### config.mk
export PLATFORM = ihp-sg13g2
export DESIGN_NAME = sa_load_controller
export DESIGN_NICKNAME = d
export VERILOG_FILES = /design/src/rtl/sa_ctrl_pkg.sv /design/src/rtl/sa_idx_gen.sv /design/src/rtl/sa_load_controller.sv
export SDC_FILE = /design/constraint.sdc
export NUM_CORES = 1
export LEC_CHECK = 0
export BUFFER_PORTS_ARGS = -buffer_cell sg13g2_buf_2
export CORE_UTILIZATION = 30
export DETAILED_ROUTE_END_ITERATION = 10
export GPL_TIMING_DRIVEN = 1
export PLACE_DENSITY = 0.48
export SKIP_CTS_REPAIR_TIMING = 1
export SLEW_MARGIN = 20
export SYNTH_ARGS = -nofsm -noshare
export SYNTH_HDL_FRONTEND = slang
export SYNTH_SLANG_ARGS = --single-unit
### constraint.sdc
create_clock -name CLK -period 2.9 [get_ports CLK]
set_clock_uncertainty 0.2 [all_clocks]
set_input_delay 0.29 -clock CLK [delete_from_list [all_inputs] [get_ports CLK]]
set_output_delay 0.29 -clock CLK [all_outputs]
set_load 0.01 [all_outputs]
### src/rtl/sa_ctrl_pkg.sv
// Shared types, default sizing and the skewed-index helper for the systolic-array load controller.
package sa_ctrl_pkg;

   localparam int DEF_NUM_REGS       = 16;
   localparam int DEF_ROW_LEN        = 8;
   localparam int DEF_DATA_W         = 16;
   localparam int DEF_IDX_W          = 5;
   localparam int DEF_FLUSH_CYCLES   = 2;
   localparam int DEF_COMPUTE_CYCLES = 30;

   typedef enum logic [2:0] {
      ST_IDLE,
      ST_LOAD,
      ST_FLUSH,
      ST_COMPUTE,
      ST_DONE
   } state_t;

   // Register r is shifted by (r mod row_len) so the array sees a diagonal wavefront.
   function automatic int unsigned calc_idx(input int unsigned reg_c,
                                            input int unsigned elem_c,
                                            input int unsigned row_len);
      return elem_c + 1 + (reg_c % row_len);
   endfunction

endpackage

### src/rtl/sa_idx_gen.sv
// Register/element write counters and the combinational skewed IDX they imply.
module sa_idx_gen
   import sa_ctrl_pkg::*;
#(
   parameter int NUM_REGS = DEF_NUM_REGS,
   parameter int ROW_LEN  = DEF_ROW_LEN,
   parameter int IDX_W    = DEF_IDX_W
) (
   input  logic                        clk,
   input  logic                        rst_n,
   input  logic                        clear,
   input  logic                        advance,
   output logic [$clog2(NUM_REGS)-1:0] reg_cnt,
   output logic [IDX_W-1:0]            idx,
   output logic                        last
);

   localparam int RS_W = $clog2(NUM_REGS);
   localparam int EL_W = $clog2(ROW_LEN);

   logic [EL_W-1:0] elem_cnt;
   logic            elem_wrap;

   assign elem_wrap = (elem_cnt == EL_W'(ROW_LEN - 1));
   assign last      = elem_wrap && (reg_cnt == RS_W'(NUM_REGS - 1));
   assign idx       = IDX_W'(calc_idx(32'(reg_cnt), 32'(elem_cnt), ROW_LEN));

   // NOTE: sequential state uses non-blocking assignments so every flop samples pre-edge values.
   always_ff @(posedge clk or negedge rst_n) begin
      if (!rst_n) begin
         elem_cnt <= '0;
         reg_cnt  <= '0;
      end else if (clear) begin
         elem_cnt <= '0;
         reg_cnt  <= '0;
      end else if (advance) begin
         if (elem_wrap) begin
            elem_cnt <= '0;
            reg_cnt  <= reg_cnt + 1'b1;
         end else begin
            elem_cnt <= elem_cnt + 1'b1;
         end
      end
   end

endmodule

### src/rtl/sa_load_controller.sv
// Load/flush/compute sequencer for SystolicArray; optional counters under `SA_CTRL_PERF_EN.
module sa_load_controller
   import sa_ctrl_pkg::*;
#(
   parameter int NUM_REGS       = DEF_NUM_REGS,
   parameter int ROW_LEN        = DEF_ROW_LEN,
   parameter int DATA_W         = DEF_DATA_W,
   parameter int IDX_W          = DEF_IDX_W,
   parameter int FLUSH_CYCLES   = DEF_FLUSH_CYCLES,
   parameter int COMPUTE_CYCLES = DEF_COMPUTE_CYCLES
) (
   input  logic                        CLK,
   input  logic                        RSTN,
   input  logic                        START,
   input  logic                        ABORT,
   output logic                        BUSY,
   output logic                        DONE,
   input  logic                        IN_VALID,
   output logic                        IN_READY,
   input  logic [DATA_W-1:0]           IN_DATA,
   output logic                        SA_EN,
   output logic                        SA_RF_EN,
   output logic                        SA_WRITE,
   output logic [IDX_W-1:0]            SA_IDX,
   output logic [DATA_W-1:0]           SA_DIN,
   output logic [$clog2(NUM_REGS)-1:0] SA_REG_SELECT
`ifdef SA_CTRL_PERF_EN
   ,
   output logic [15:0]                 STALL_CNT,
   output logic [15:0]                 LAST_JOB_CYCLES
`endif
);

   localparam int RS_W    = $clog2(NUM_REGS);
   localparam int CYC_MAX = (COMPUTE_CYCLES > FLUSH_CYCLES) ? COMPUTE_CYCLES : FLUSH_CYCLES;
   localparam int CYC_W   = $clog2(CYC_MAX + 1);

   state_t            state, state_nxt;
   logic [CYC_W-1:0]  cyc_cnt;
   logic [RS_W-1:0]   reg_cnt;
   logic [IDX_W-1:0]  idx;
   logic              last, handshake, start_acc;
   logic              en_nxt, rf_nxt, wr_nxt, done_nxt;
   logic [IDX_W-1:0]  idx_nxt;
   logic [DATA_W-1:0] din_nxt;
   logic [RS_W-1:0]   rs_nxt;

   // The visible DONE cycle still counts as busy so a START there is ignored.
   assign BUSY      = (state != ST_IDLE) || DONE;
   assign IN_READY  = (state == ST_LOAD) && !ABORT;
   assign handshake = IN_VALID && IN_READY;
   assign start_acc = START && !BUSY && !ABORT;

   sa_idx_gen #(
      .NUM_REGS (NUM_REGS),
      .ROW_LEN  (ROW_LEN),
      .IDX_W    (IDX_W)
   ) u_idx_gen (
      .clk     (CLK),
      .rst_n   (RSTN),
      .clear   (ABORT || start_acc),
      .advance (handshake),
      .reg_cnt (reg_cnt),
      .idx     (idx),
      .last    (last)
   );

   always_comb begin
      // NOTE: every output of this block gets a default first, so no path can infer a latch.
      state_nxt = state;
      en_nxt    = 1'b0;
      rf_nxt    = 1'b0;
      wr_nxt    = 1'b0;
      done_nxt  = 1'b0;
      din_nxt   = SA_DIN;
      idx_nxt   = SA_IDX;
      rs_nxt    = SA_REG_SELECT;
      case (state)
         ST_IDLE: if (start_acc) state_nxt = ST_LOAD;
         ST_LOAD: begin
            if (handshake) begin
               en_nxt  = 1'b1;
               rf_nxt  = 1'b1;
               wr_nxt  = 1'b1;
               din_nxt = IN_DATA;
               idx_nxt = idx;
               rs_nxt  = reg_cnt;
               if (last) state_nxt = ST_FLUSH;
            end else begin
               rf_nxt = SA_RF_EN;
               wr_nxt = SA_WRITE;
            end
         end
         ST_FLUSH: begin
            en_nxt = 1'b1;
            rf_nxt = 1'b1;
            wr_nxt = 1'b1;
            if (cyc_cnt == CYC_W'(FLUSH_CYCLES - 1)) state_nxt = ST_COMPUTE;
         end
         ST_COMPUTE: begin
            en_nxt = 1'b1;
            rf_nxt = 1'b1;
            if (cyc_cnt == CYC_W'(COMPUTE_CYCLES - 1)) state_nxt = ST_DONE;
         end
         ST_DONE: begin
            done_nxt  = 1'b1;
            state_nxt = ST_IDLE;
         end
         default: state_nxt = ST_IDLE;
      endcase
      if (ABORT) begin
         state_nxt = ST_IDLE;
         en_nxt    = 1'b0;
         rf_nxt    = 1'b0;
         wr_nxt    = 1'b0;
         done_nxt  = 1'b0;
      end
   end

   always_ff @(posedge CLK or negedge RSTN) begin
      if (!RSTN) begin
         state         <= ST_IDLE;
         cyc_cnt       <= '0;
         SA_EN         <= 1'b0;
         SA_RF_EN      <= 1'b0;
         SA_WRITE      <= 1'b0;
         SA_IDX        <= '0;
         SA_DIN        <= '0;
         SA_REG_SELECT <= '0;
         DONE          <= 1'b0;
      end else begin
         state         <= state_nxt;
         cyc_cnt       <= (state_nxt != state) ? '0 :
                          ((state == ST_FLUSH) || (state == ST_COMPUTE)) ? cyc_cnt + 1'b1 : cyc_cnt;
         SA_EN         <= en_nxt;
         SA_RF_EN      <= rf_nxt;
         SA_WRITE      <= wr_nxt;
         SA_IDX        <= idx_nxt;
         SA_DIN        <= din_nxt;
         SA_REG_SELECT <= rs_nxt;
         DONE          <= done_nxt;
      end
   end

`ifdef SA_CTRL_PERF_EN
   logic [15:0] job_cnt;

   // job_cnt is 0 in the LOAD entry cycle; +1 includes the cycle DONE is visible.
   always_ff @(posedge CLK or negedge RSTN) begin
      if (!RSTN) begin
         STALL_CNT       <= '0;
         LAST_JOB_CYCLES <= '0;
         job_cnt         <= '0;
      end else if (start_acc) begin
         STALL_CNT <= '0;
         job_cnt   <= '0;
      end else begin
         if ((state == ST_LOAD) && !handshake && (STALL_CNT != 16'hFFFF))
            STALL_CNT <= STALL_CNT + 16'd1;
         if (state != ST_IDLE)
            job_cnt <= job_cnt + 16'd1;
         if ((state == ST_DONE) && !ABORT)
            LAST_JOB_CYCLES <= job_cnt + 16'd1;
      end
   end
`endif

endmodule

==> flow_summary.json, run 1 <==
{
  "detailedPlacementHpwl_um": 5072,
  "grt_pass1_vias": 1645,
  "antenna_cells_inserted": 0,
  "worstMarginPinSlew_ns": 0.2986,
  "cellLeakagePower_nw": 472.8,
  "timing.critical_path.mode_cell": "buf_1",
  "pre_cts_slack_ns": 1.216,
  "total_number_of_cells_along_the_worst_setup_path": 5,
  "post-route-period-util": 0.5604,
  "worstSkewPairLatency_ns": 0.23,
  "cts_num_sinks": 43,
  "synth.net_count": 200,
  "min_path_type": "primary input to asynchronous set/reset pin",
  "grt_start_max_net_pins": 9,
  "fin_tns_setup_ns": 0,
  "place.gp.congestion": 0.5371,
  "rsz0062_at_grt": "no",
  "firstDrtPassIters": 4,
  "most-common-layout-cells": "buf_2, dfrbpq_1, mux2_1",
  "fp.dieArea_um2": 20940,
  "wl_per_cell_um": 27.18,
  "cts.reportedPaths.clkPinSlew_ns": 0.05,
  "maxSlewHeadroom": 0.8809,
  "number_of_antenna_violations_at_the_first_check_in_global_routing": 0,
  "drc": 0,
  "worstSetupEndpointType": "flop",
  "fin_worst_hold_slack_ns": 0.04499,
  "layout.area.seq_um2": 2107,
  "multi_input_comb_area_um2": 1404,
  "outcome": "completed",
  "period_needed_ns": 1.625,
  "finalMaxSlewViolations": 0,
  "slowest_delay_ns": 0.27,
  "final_net_count": 267,
  "hold_viol": 0,
  "first_iter_violations": 62,
  "grt_resource_usage_total": 0.04507,
  "final_layout_size_suffix_gt1_frac": 0.2490,
  "crit_type": "flop to flop",
  "synth-seq-area-share": 0.5834,
  "fanout_violations": 0,
  "postSynthAreaPerCell_um2": 20.17,
  "buffer_ports.inserted": 50,
  "grt_overflow": 0,
  "fillers": 749,
  "postSynthCellCount": 179,
  "drt-total-wl_um": 6768,
  "final_critical_path_setup_slack_ns": 1.275,
  "cp_data_required_time_ns": 2.81,
  "power_per_cell_area_nw_per_um2": 312.5,
  "well_tap_count": 0,
  "placement_rows": 28,
  "number_of_buffers_created_by_cts": 9,
  "route.antenna.remaining_nets": 0,
  "syn_to_final_growth_pct": 17.64,
  "initial_utilization": 0.3117,
  "design.core.area_um2": 11580,
  "cts_tree": "built",
  "timing.critical_path.max_delay_family": "simple AND/OR/NAND/NOR gates",
  "crit_path_cell_trace": "nor2b_2 -> and3_1 -> buf_1 -> buf_1 -> mux2_1",
  "drv_cap": 0,
  "die_w_um": 144.7,
  "crit_buf_inv": 2,
  "yosys_warnings": 1,
  "via_per_inst": 6.000,
  "top_level_ports": 52,
  "synth-seq-cells": 43,
  "synth.lib_cells_used.distinct": 29,
  "layout_commonest_cell": "buf_2",
  "timing.critical_path.fanout_max": 8,
  "timing.critical_path.arrival_ns": 1.54,
  "grt_pass1_wl_um": 10580,
  "power.ir.vdd_worst_v": 0.002808,
  "setup-violations-final": 0,
  "synth.cell_area_um2": 3611,
  "maxClockFrequency_mhz": 615.3,
  "worst_r2r_path_depth": 5,
  "cts_htree_levels": 3,
  "max-clock-path-buffers": 2,
  "setup.worst_path.start_class": "flop",
  "die_span_in_y_um": 144.7,
  "critPathSlowestCell": "dfrbpq_1",
  "detailroute.via_count": 1494,
  "ctsRootBufferMaster": "buf_4"
}
-- Yosys cell counts --
cell      number  area (µm²)
buf_4          2       29.03
or2_1          1       9.072
a21oi_1        9       81.65
inv_1          7       38.10
or3_1          8       101.6
xor2_1         4       58.06
nand3_1        2       18.14
nor2_2         1       10.89
nand2_1       17       123.4
and4_1         1       14.52
nor4_1         2       21.77
buf_2          2       18.14
or4_1          1       14.52
and3_1         2       25.40
nand3b_1       1       12.70
nor2b_1        3       27.22
a221oi_1       6       87.09
a21o_1         2       25.40
mux2_1        19       344.7
buf_1          1       7.258
nor2_1         8       58.06
nand4_1        5       54.43
dfrbpq_1      43        2107
o21ai_1       17       154.2
tielo          1       7.258
xnor2_1        5       72.58
nor2b_2        2       25.40
nand2b_1       6       54.43
nor3_1         1       9.072
-- cells by family after synthesis --
family | count (synthesis) | synth area share
other | 1 | 0.002010
buffers and inverters | 12 | 0.02563
AOI/OAI and AO/OA | 34 | 0.09648
and+or+nand+nor | 61 | 0.1608
xor gates and xnor gates | 9 | 0.03618
DFF | 43 | 0.5834
muxes | 19 | 0.09548
-- stage by stage --
stage	power, mW	util	instances	cell area (µm²)
2_1_floorplan	0.9951	-	179	3611
3_3_place_gp	1.087	0.3531	235	4090
3_5_place_dp	1.086	0.3531	235	4090
4_1_cts	1.342	0.3667	249	4248
5_1_grt	1.380	0.3667	249	4248
6_report	1.327	0.3667	249	4248
-- path summary, 6_finish.rpt --
kind | endpoint | slack (ns) | startpoint
setup / recovery | SA_DIN[0] | 1.27 | state[0]
min in group CLK | SA_DIN[14] | 0.05 | IN_DATA[14]
hold / removal | cyc_cnt[3] | 0.04 | RSTN
setup reg to reg | SA_DIN[0] | 1.27 | state[0]
max in group asynchronous | SA_IDX[1] | 1.73 | RSTN
hold reg to reg | SA_REG_SELECT[1] | 0.09 | SA_REG_SELECT[1]
-- power breakdown --
part           switching [mW]  internal (mW)
Combinational          0.0699         0.0838
Clock                   0.135          0.119
Sequential             0.0246          0.894
-- state kept, by name (all words and copies together) (netlist names) --
name and count:
cyc_cnt 5, SA_IDX 4, DONE 1, SA_WRITE 1, SA_REG_SELECT 4, u_idx_gen.elem_cnt 3
SA_RF_EN 1, SA_DIN 16, SA_EN 1, u_idx_gen.reg_cnt 4, state 3
-- worst register-to-register path, stage delays in order (launching register included) --
cell	delay [ns]
dfrbpq_1	0.27
nor2b_2	0.20
and3_1	0.22
buf_1	0.19
buf_1	0.23
mux2_1	0.20
-- cell type report --
type | count | share of cell area
inverter | 7 | 0.008971
multi-input combinational | 123 | 0.3306
sequential | 43 | 0.4959
timing repair buffer | 61 | 0.1256
tie | 1 | 0.001709
clock buffer | 9 | 0.03076
clock inverter | 5 | 0.006408
-- per-layer routing --
metal,up-vias,GRT usage,wire (µm)
Metal1,807,-,-
Metal3,15,0.07729,3333
Metal5,-,0,0
Metal2,672,0.1063,3368
Metal4,0,0,67
Power figures use the tool's default switching activity.
==> inputs of run 2 (changes only) <==
PLACE_DENSITY = 0.5   (was 0.48)
clock period = 1.46 ns   (was 2.9 ns; I/O delays follow)
==> flow_summary.json, run 2 (synthesized netlist as in run 1, its figures left out) <==
{
  "buffer_ports.inserted": 50,
  "combinationalPowerShare": 0.129,
  "setup.worst_path.start_class": "flop",
  "cts_tree": "built",
  "grt_overflow": 0,
  "wl_per_cell_um": 25.73,
  "detailedPlacementHpwl_um": 5343,
  "ctsRootBufferMaster": "buf_4",
  "top_level_ports": 52,
  "timing.critical_path.arrival_ns": 0.96,
  "top_regs": "SA_DIN x16, cyc_cnt x5",
  "cts.reportedPaths.clkPinSlew_ns": 0.05,
  "grt_start_max_net_pins": 9,
  "largest_register_ffs": 16,
  "grt_pass1_wl_um": 10970,
  "drv_cap": 0,
  "place.gp.congestion": 0.5043,
  "fin_tns_setup_ns": 0,
  "min_path_type": "primary input to flop",
  "slowest_delay_ns": 0.24,
  "well_tap_count": 0,
  "maxSlewHeadroom": 0.8840,
  "most-common-layout-cells": "buf_2, dfrbpq_1, mux2_1, dlygate4sd3_1",
  "grt_pass1_vias": 1738,
  "crit_type": "flop to output port",
  "syn_to_final_growth_pct": 28.84,
  "dpl.cell_count": 245,
  "maxClockFrequency_mhz": 763.0,
  "placement_rows": 28,
  "outcome": "completed",
  "cp_data_required_time_ns": 1.11,
  "hold_viol": 0,
  "worstMarginPinSlew_ns": 0.2909,
  "final_cells": 278,
  "drt-total-wl_um": 7152,
  "post-route-period-util": 0.8977,
  "setup-violations-final": 0,
  "number_of_antenna_violations_at_the_first_check_in_global_routing": 0,
  "seq_power_share": 0.679,
  "via_per_inst": 5.727,
  "fanout_violations": 0,
  "initial_utilization": 0.3117,
  "design.core.area_um2": 11580,
  "firstDrtPassIters": 4,
  "final_net_count": 296,
  "clockPowerShare": 0.192,
  "max-clock-path-buffers": 2,
  "detailroute.wirelength.metal4_um": 20,
  "fp.dieArea_um2": 20940,
  "layout_commonest_cell": "buf_2",
  "timing.critical_path.fanout_max": 7,
  "die_w_um": 144.7,
  "finalMaxSlewViolations": 0,
  "dr_wl_metal3_um": 3360,
  "wl_metal2_um": 3770,
  "cts_num_sinks": 43,
  "switching_power_uw": 469.6,
  "antenna_cells_inserted": 0,
  "rsz0062_at_grt": "no",
  "die_span_in_y_um": 144.7,
  "regMostFlops": "SA_DIN",
  "power_per_cell_area_nw_per_um2": 576.4,
  "power.ir.vdd_worst_v": 0.004239,
  "fillers": 722,
  "switching_share": 0.1752,
  "critPathSlowestCell": "dfrbpq_1",
  "cts_htree_levels": 3,
  "worstSkewPairLatency_ns": 0.23,
  "crit_path_cell_trace": "nor2_2 -> nand2_1 -> inv_1 -> buf_1 -> buf_2",
  "final_layout_size_suffix_gt1_frac": 0.2374,
  "number_of_buffers_created_by_cts": 9,
  "period_needed_ns": 1.311,
  "drc": 0,
  "detailroute.via_count": 1592,
  "first_iter_violations": 95,
  "route.antenna.remaining_nets": 0,
  "grt_resource_usage_total": 0.04710,
  "worstSetupEndpointType": "output port",
  "cell_internal_pwr_mw": 2.211,
  "cellLeakagePower_nw": 458.6
}
-- run 2: cell count changes in the layout (fill, tap and decap cells not counted), sizes merged --
cell / before / now
dlygate4sd3: 0 / 19
buf: 70 / 80
-- run 2: path summary, 6_finish.rpt --
check	depth (start not counted)	slack [ns]	end	startpoint
max in group asynchronous	5	0.28	SA_IDX[2]	RSTN
worst min register to register	2	0.09	SA_IDX[0]	SA_IDX[0]
worst min-delay path	4	0.03	state[0]	START
min in group asynchronous	2	0.31	state[1]	RSTN
worst max register to register	4	0.16	SA_DIN[4]	state[1]
worst max-delay path	5	0.15	IN_READY	state[1]
-- run 2: metrics by stage --
step	hold WS [ns]	setup slack, ns	total power [mW]	cell area, µm²	util
finish	0.03332	0.1493	2.681	4652	0.4016
detailed placement	0.07721	0.1528	2.165	4184	0.3612
floorplan	0.007443	0.2714	1.977	3611	-
global placement	0.07350	0.1636	2.160	4169	0.3600
CTS	-0.1105	0.1430	2.677	4342	0.3748
global route	0.01639	0.03775	2.794	4652	0.4016
-- run 2: critical path, delay by kind of cell (launching register included) --
kind	cells	cell delay (ns)
DFF	1	0.24
buffers and inverters	3	0.27
and+or+nand+nor	2	0.22
-- run 2: area by class of cell --
type | count | area, µm² | area share
timing repair buffer | 90 | 938.0 | 0.2016
multi-input combinational | 123 | 1404 | 0.3019
tie | 1 | 7.258 | 0.001560
clock inverter | 5 | 27.22 | 0.005850
clock buffer | 9 | 130.6 | 0.02808
sequential | 43 | 2107 | 0.4528
inverter | 7 | 38.10 | 0.008190
-- run 2: layer usage --
| metal | track usage | up-vias | part of all wire |
|---|---|---|---|
| Metal1 | - | 868 | - |
| Metal2 | 0.1130 | 719 | 0.53 |
| Metal3 | 0.07927 | 5 | 0.47 |
| Metal4 | 0 | 0 | 0.0028 |
| Metal5 | 0 | - | 0 |
-- run 2: power by group through the flow --
stage,Combinational [mW],Clock [mW],Sequential [mW]
floorplan,0.110,0,1.87
global placement,0.318,0,1.84
detailed placement,0.322,0,1.84
CTS,0.325,0.531,1.82
global route,0.381,0.581,1.83
finish,0.347,0.514,1.82
==> inputs of run 3 (changes only) <==
ABC_AREA = 1   (was default)
HOLD_SLACK_MARGIN = 0.02   (was default)
==> flow_summary.json, run 3 <==
{
  "grt_start_max_net_pins": 9,
  "synth.net_count": 210,
  "fillers": 742,
  "layout.area.seq_um2": 2110,
  "drc": 0,
  "route.antenna.remaining_nets": 0,
  "initial_utilization": 0.3086,
  "postSynthAreaPerCell_um2": 18.66,
  "timing.critical_path.mode_cell": "buf_1",
  "grt_resource_usage_total": 0.04533,
  "placement_rows": 28,
  "timing.critical_path.fanout_max": 7,
  "first_iter_violations": 24,
  "timing.critical_path.max_delay_family": "buffers and inverters",
  "synth_top_area_cell": "dfrbpq_1",
  "grt.metal3_usage": 0.07713,
  "maxClockFrequency_mhz": 747.7,
  "crit_path_cell_trace": "nor2_2 -> nand3_1 -> buf_1 -> buf_1 -> buf_1 -> mux2_1",
  "layout_commonest_cell": "buf_2",
  "most-common-layout-cells": "buf_2, dfrbpq_1, inv_1",
  "synth_common_cells": "dfrbpq_1, nand2_1, nor2_1, inv_1, mux2_1",
  "worstSetupEndpointType": "flop",
  "largest_register_ffs": 16,
  "firstDrtPassIters": 4,
  "critPathSlowestCell": "dfrbpq_1",
  "fp.dieArea_um2": 20570,
  "number_of_buffers_created_by_cts": 9,
  "holdPathStages": 6,
  "setup-violations-final": 0,
  "number_of_antenna_violations_at_the_first_check_in_global_routing": 0,
  "regMostFlops": "SA_DIN",
  "syn_to_final_growth_pct": 30.04,
  "rsz0062_at_grt": "no",
  "fin_worst_hold_slack_ns": 0.06222,
  "multi_input_comb_area_um2": 1276,
  "setup.worst_path.start_class": "flop",
  "detailed_place.area_um2": 4097,
  "crit_buf_inv": 3,
  "final_net_count": 307,
  "die_w_um": 143.4,
  "cts_htree_levels": 3,
  "fanout_violations": 0,
  "grt_pass1_wl_um": 10070,
  "maxSlewHeadroom": 0.9047,
  "final_design_area_no_fill_um2": 4587,
  "grt-busiest-layer": "Metal2",
  "synthMostInstantiatedCell": "dfrbpq_1",
  "pre_cts_slack_ns": 0.1394,
  "max-clock-path-buffers": 2,
  "grt_pass1_vias": 1612,
  "hold_viol": 0,
  "antenna_cells_inserted": 0,
  "synth_largest_type_area_fraction": 0.5972,
  "setup.reg_to_reg.worst_slack_ns": 0.12,
  "synth_top_cells_by_area": "dfrbpq_1, mux2_1, nand2_1",
  "r2r-end": "SA_DIN[7]",
  "drt-total-wl_um": 6550,
  "well_tap_count": 0,
  "synth-seq-cells": 43,
  "drv_cap": 0,
  "yosys_warnings": 1,
  "timing.critical_path.arrival_ns": 1.25,
  "grt_overflow": 0,
  "worst_hold_startpoint": "ABORT",
  "place.gp.congestion": 0.4969,
  "fin_tns_setup_ns": 0,
  "p_total_mw": 2.778,
  "period_needed_ns": 1.337,
  "holdPathEnd": "state[0]",
  "globalRoutemetal4Util": 0,
  "worst_r2r_path_depth": 6,
  "cts_tree": "built",
  "worstMarginPinSlew_ns": 0.2391,
  "design.core.area_um2": 11430,
  "finalMaxSlewViolations": 0,
  "cp_data_required_time_ns": 1.37,
  "detailroute.via_count": 1486,
  "synth.cell_area_um2": 3527,
  "fin_util": 0.4013,
  "synth-seq-area-share": 0.5972,
  "power_per_cell_area_nw_per_um2": 605.6,
  "wl_per_cell_um": 22.66,
  "detailedPlacementHpwl_um": 5040,
  "via_per_inst": 5.142,
  "final_cells": 289,
  "worstSkewPairLatency_ns": 0.23,
  "global_route.usage.metal2": 0.1074,
  "cts.reportedPaths.clkPinSlew_ns": 0.04,
  "slowest_delay_ns": 0.24,
  "ctsRootBufferMaster": "buf_4",
  "dpl.cell_count": 256,
  "outcome": "completed",
  "post-route-period-util": 0.9161,
  "buffer_ports.inserted": 50,
  "final_layout_size_suffix_gt1_frac": 0.2595,
  "top_level_ports": 52,
  "crit_type": "flop to flop",
  "die_span_in_y_um": 143.4,
  "min_path_type": "primary input to flop",
  "cts_num_sinks": 43,
  "final_critical_path_setup_slack_ns": 0.1226,
  "synth.lib_cells_used.distinct": 26,
  "cellLeakagePower_nw": 448.4,
  "synth_top_flop_cell": "dfrbpq_1",
  "postSynthCellCount": 189,
  "power.ir.vdd_worst_v": 0.005570,
  "worst_r2r_startpoint": "state[1]",
  "top_regs": "SA_DIN x16, cyc_cnt x5"
}
-- run 3: cell count changes after synthesis, sizes merged, moves of 7 or more --
cell   delta
a21oi     -7
nor3      +7
nand3     +9
or3       -8
nor2     +13
inv      +12
-- run 3: how the worst max path moves through the flow --
stage                   from    endpoint  slack, ns  cells after the start
floorplan           state[0]  cyc_cnt[0]       0.17                     11
global placement    state[1]  cyc_cnt[0]       0.13                      9
detailed placement  state[0]   SA_DIN[7]       0.14                      7
CTS                 state[1]  cyc_cnt[0]       0.12                      9
global route        state[1]  cyc_cnt[1]     0.0006                      9
finish              state[1]   SA_DIN[7]       0.12                      6
-- run 3: kinds of logic (layout without fill, tap and decap cells) --
| family | after synthesis | after routing | synth area share |
|---|---|---|---|
| AOI/OAI and AO/OA | 16 | 16 | 0.04269 |
| xor gates and xnor gates | 10 | 10 | 0.04115 |
| buffers and inverters | 24 | 124 | 0.04424 |
| DFF | 43 | 43 | 0.5972 |
| muxes | 17 | 17 | 0.08745 |
| other | 1 | 1 | 0.002058 |
| and+or+nand+nor | 78 | 78 | 0.1852 |
-- run 3: layer usage --
metal | vias to the layer above | wire length (µm)
Metal1 | 853 | -
Metal3 | 5 | 2986
Metal5 | - | 0
Metal2 | 628 | 3532
Metal4 | 0 | 31
-- run 3: final cells by class --
type	instances	share of cell area
Sequential cell	43	0.4600
Clock inverter	5	0.005934
Clock buffer	9	0.02848
Timing Repair Buffer	91	0.2017
Multi-Input combinational cell	121	0.2781
Inverter	19	0.02413
Tie cell	1	0.001582
-- run 3: worst reg2reg max path, delay by kind of cell, from the launching register on --
family	cells	stage delay (ns)
mux	1	0.18
simple gates	2	0.11
flops	1	0.24
buf+inv	3	0.48
-- run 3: power breakdown --
part	total, mW	internal, mW	switching [mW]
Clock	0.505	0.237	0.268
Combinational	0.398	0.227	0.171
Sequential	1.87	1.82	0.0550
Total	2.78	2.28	0.494
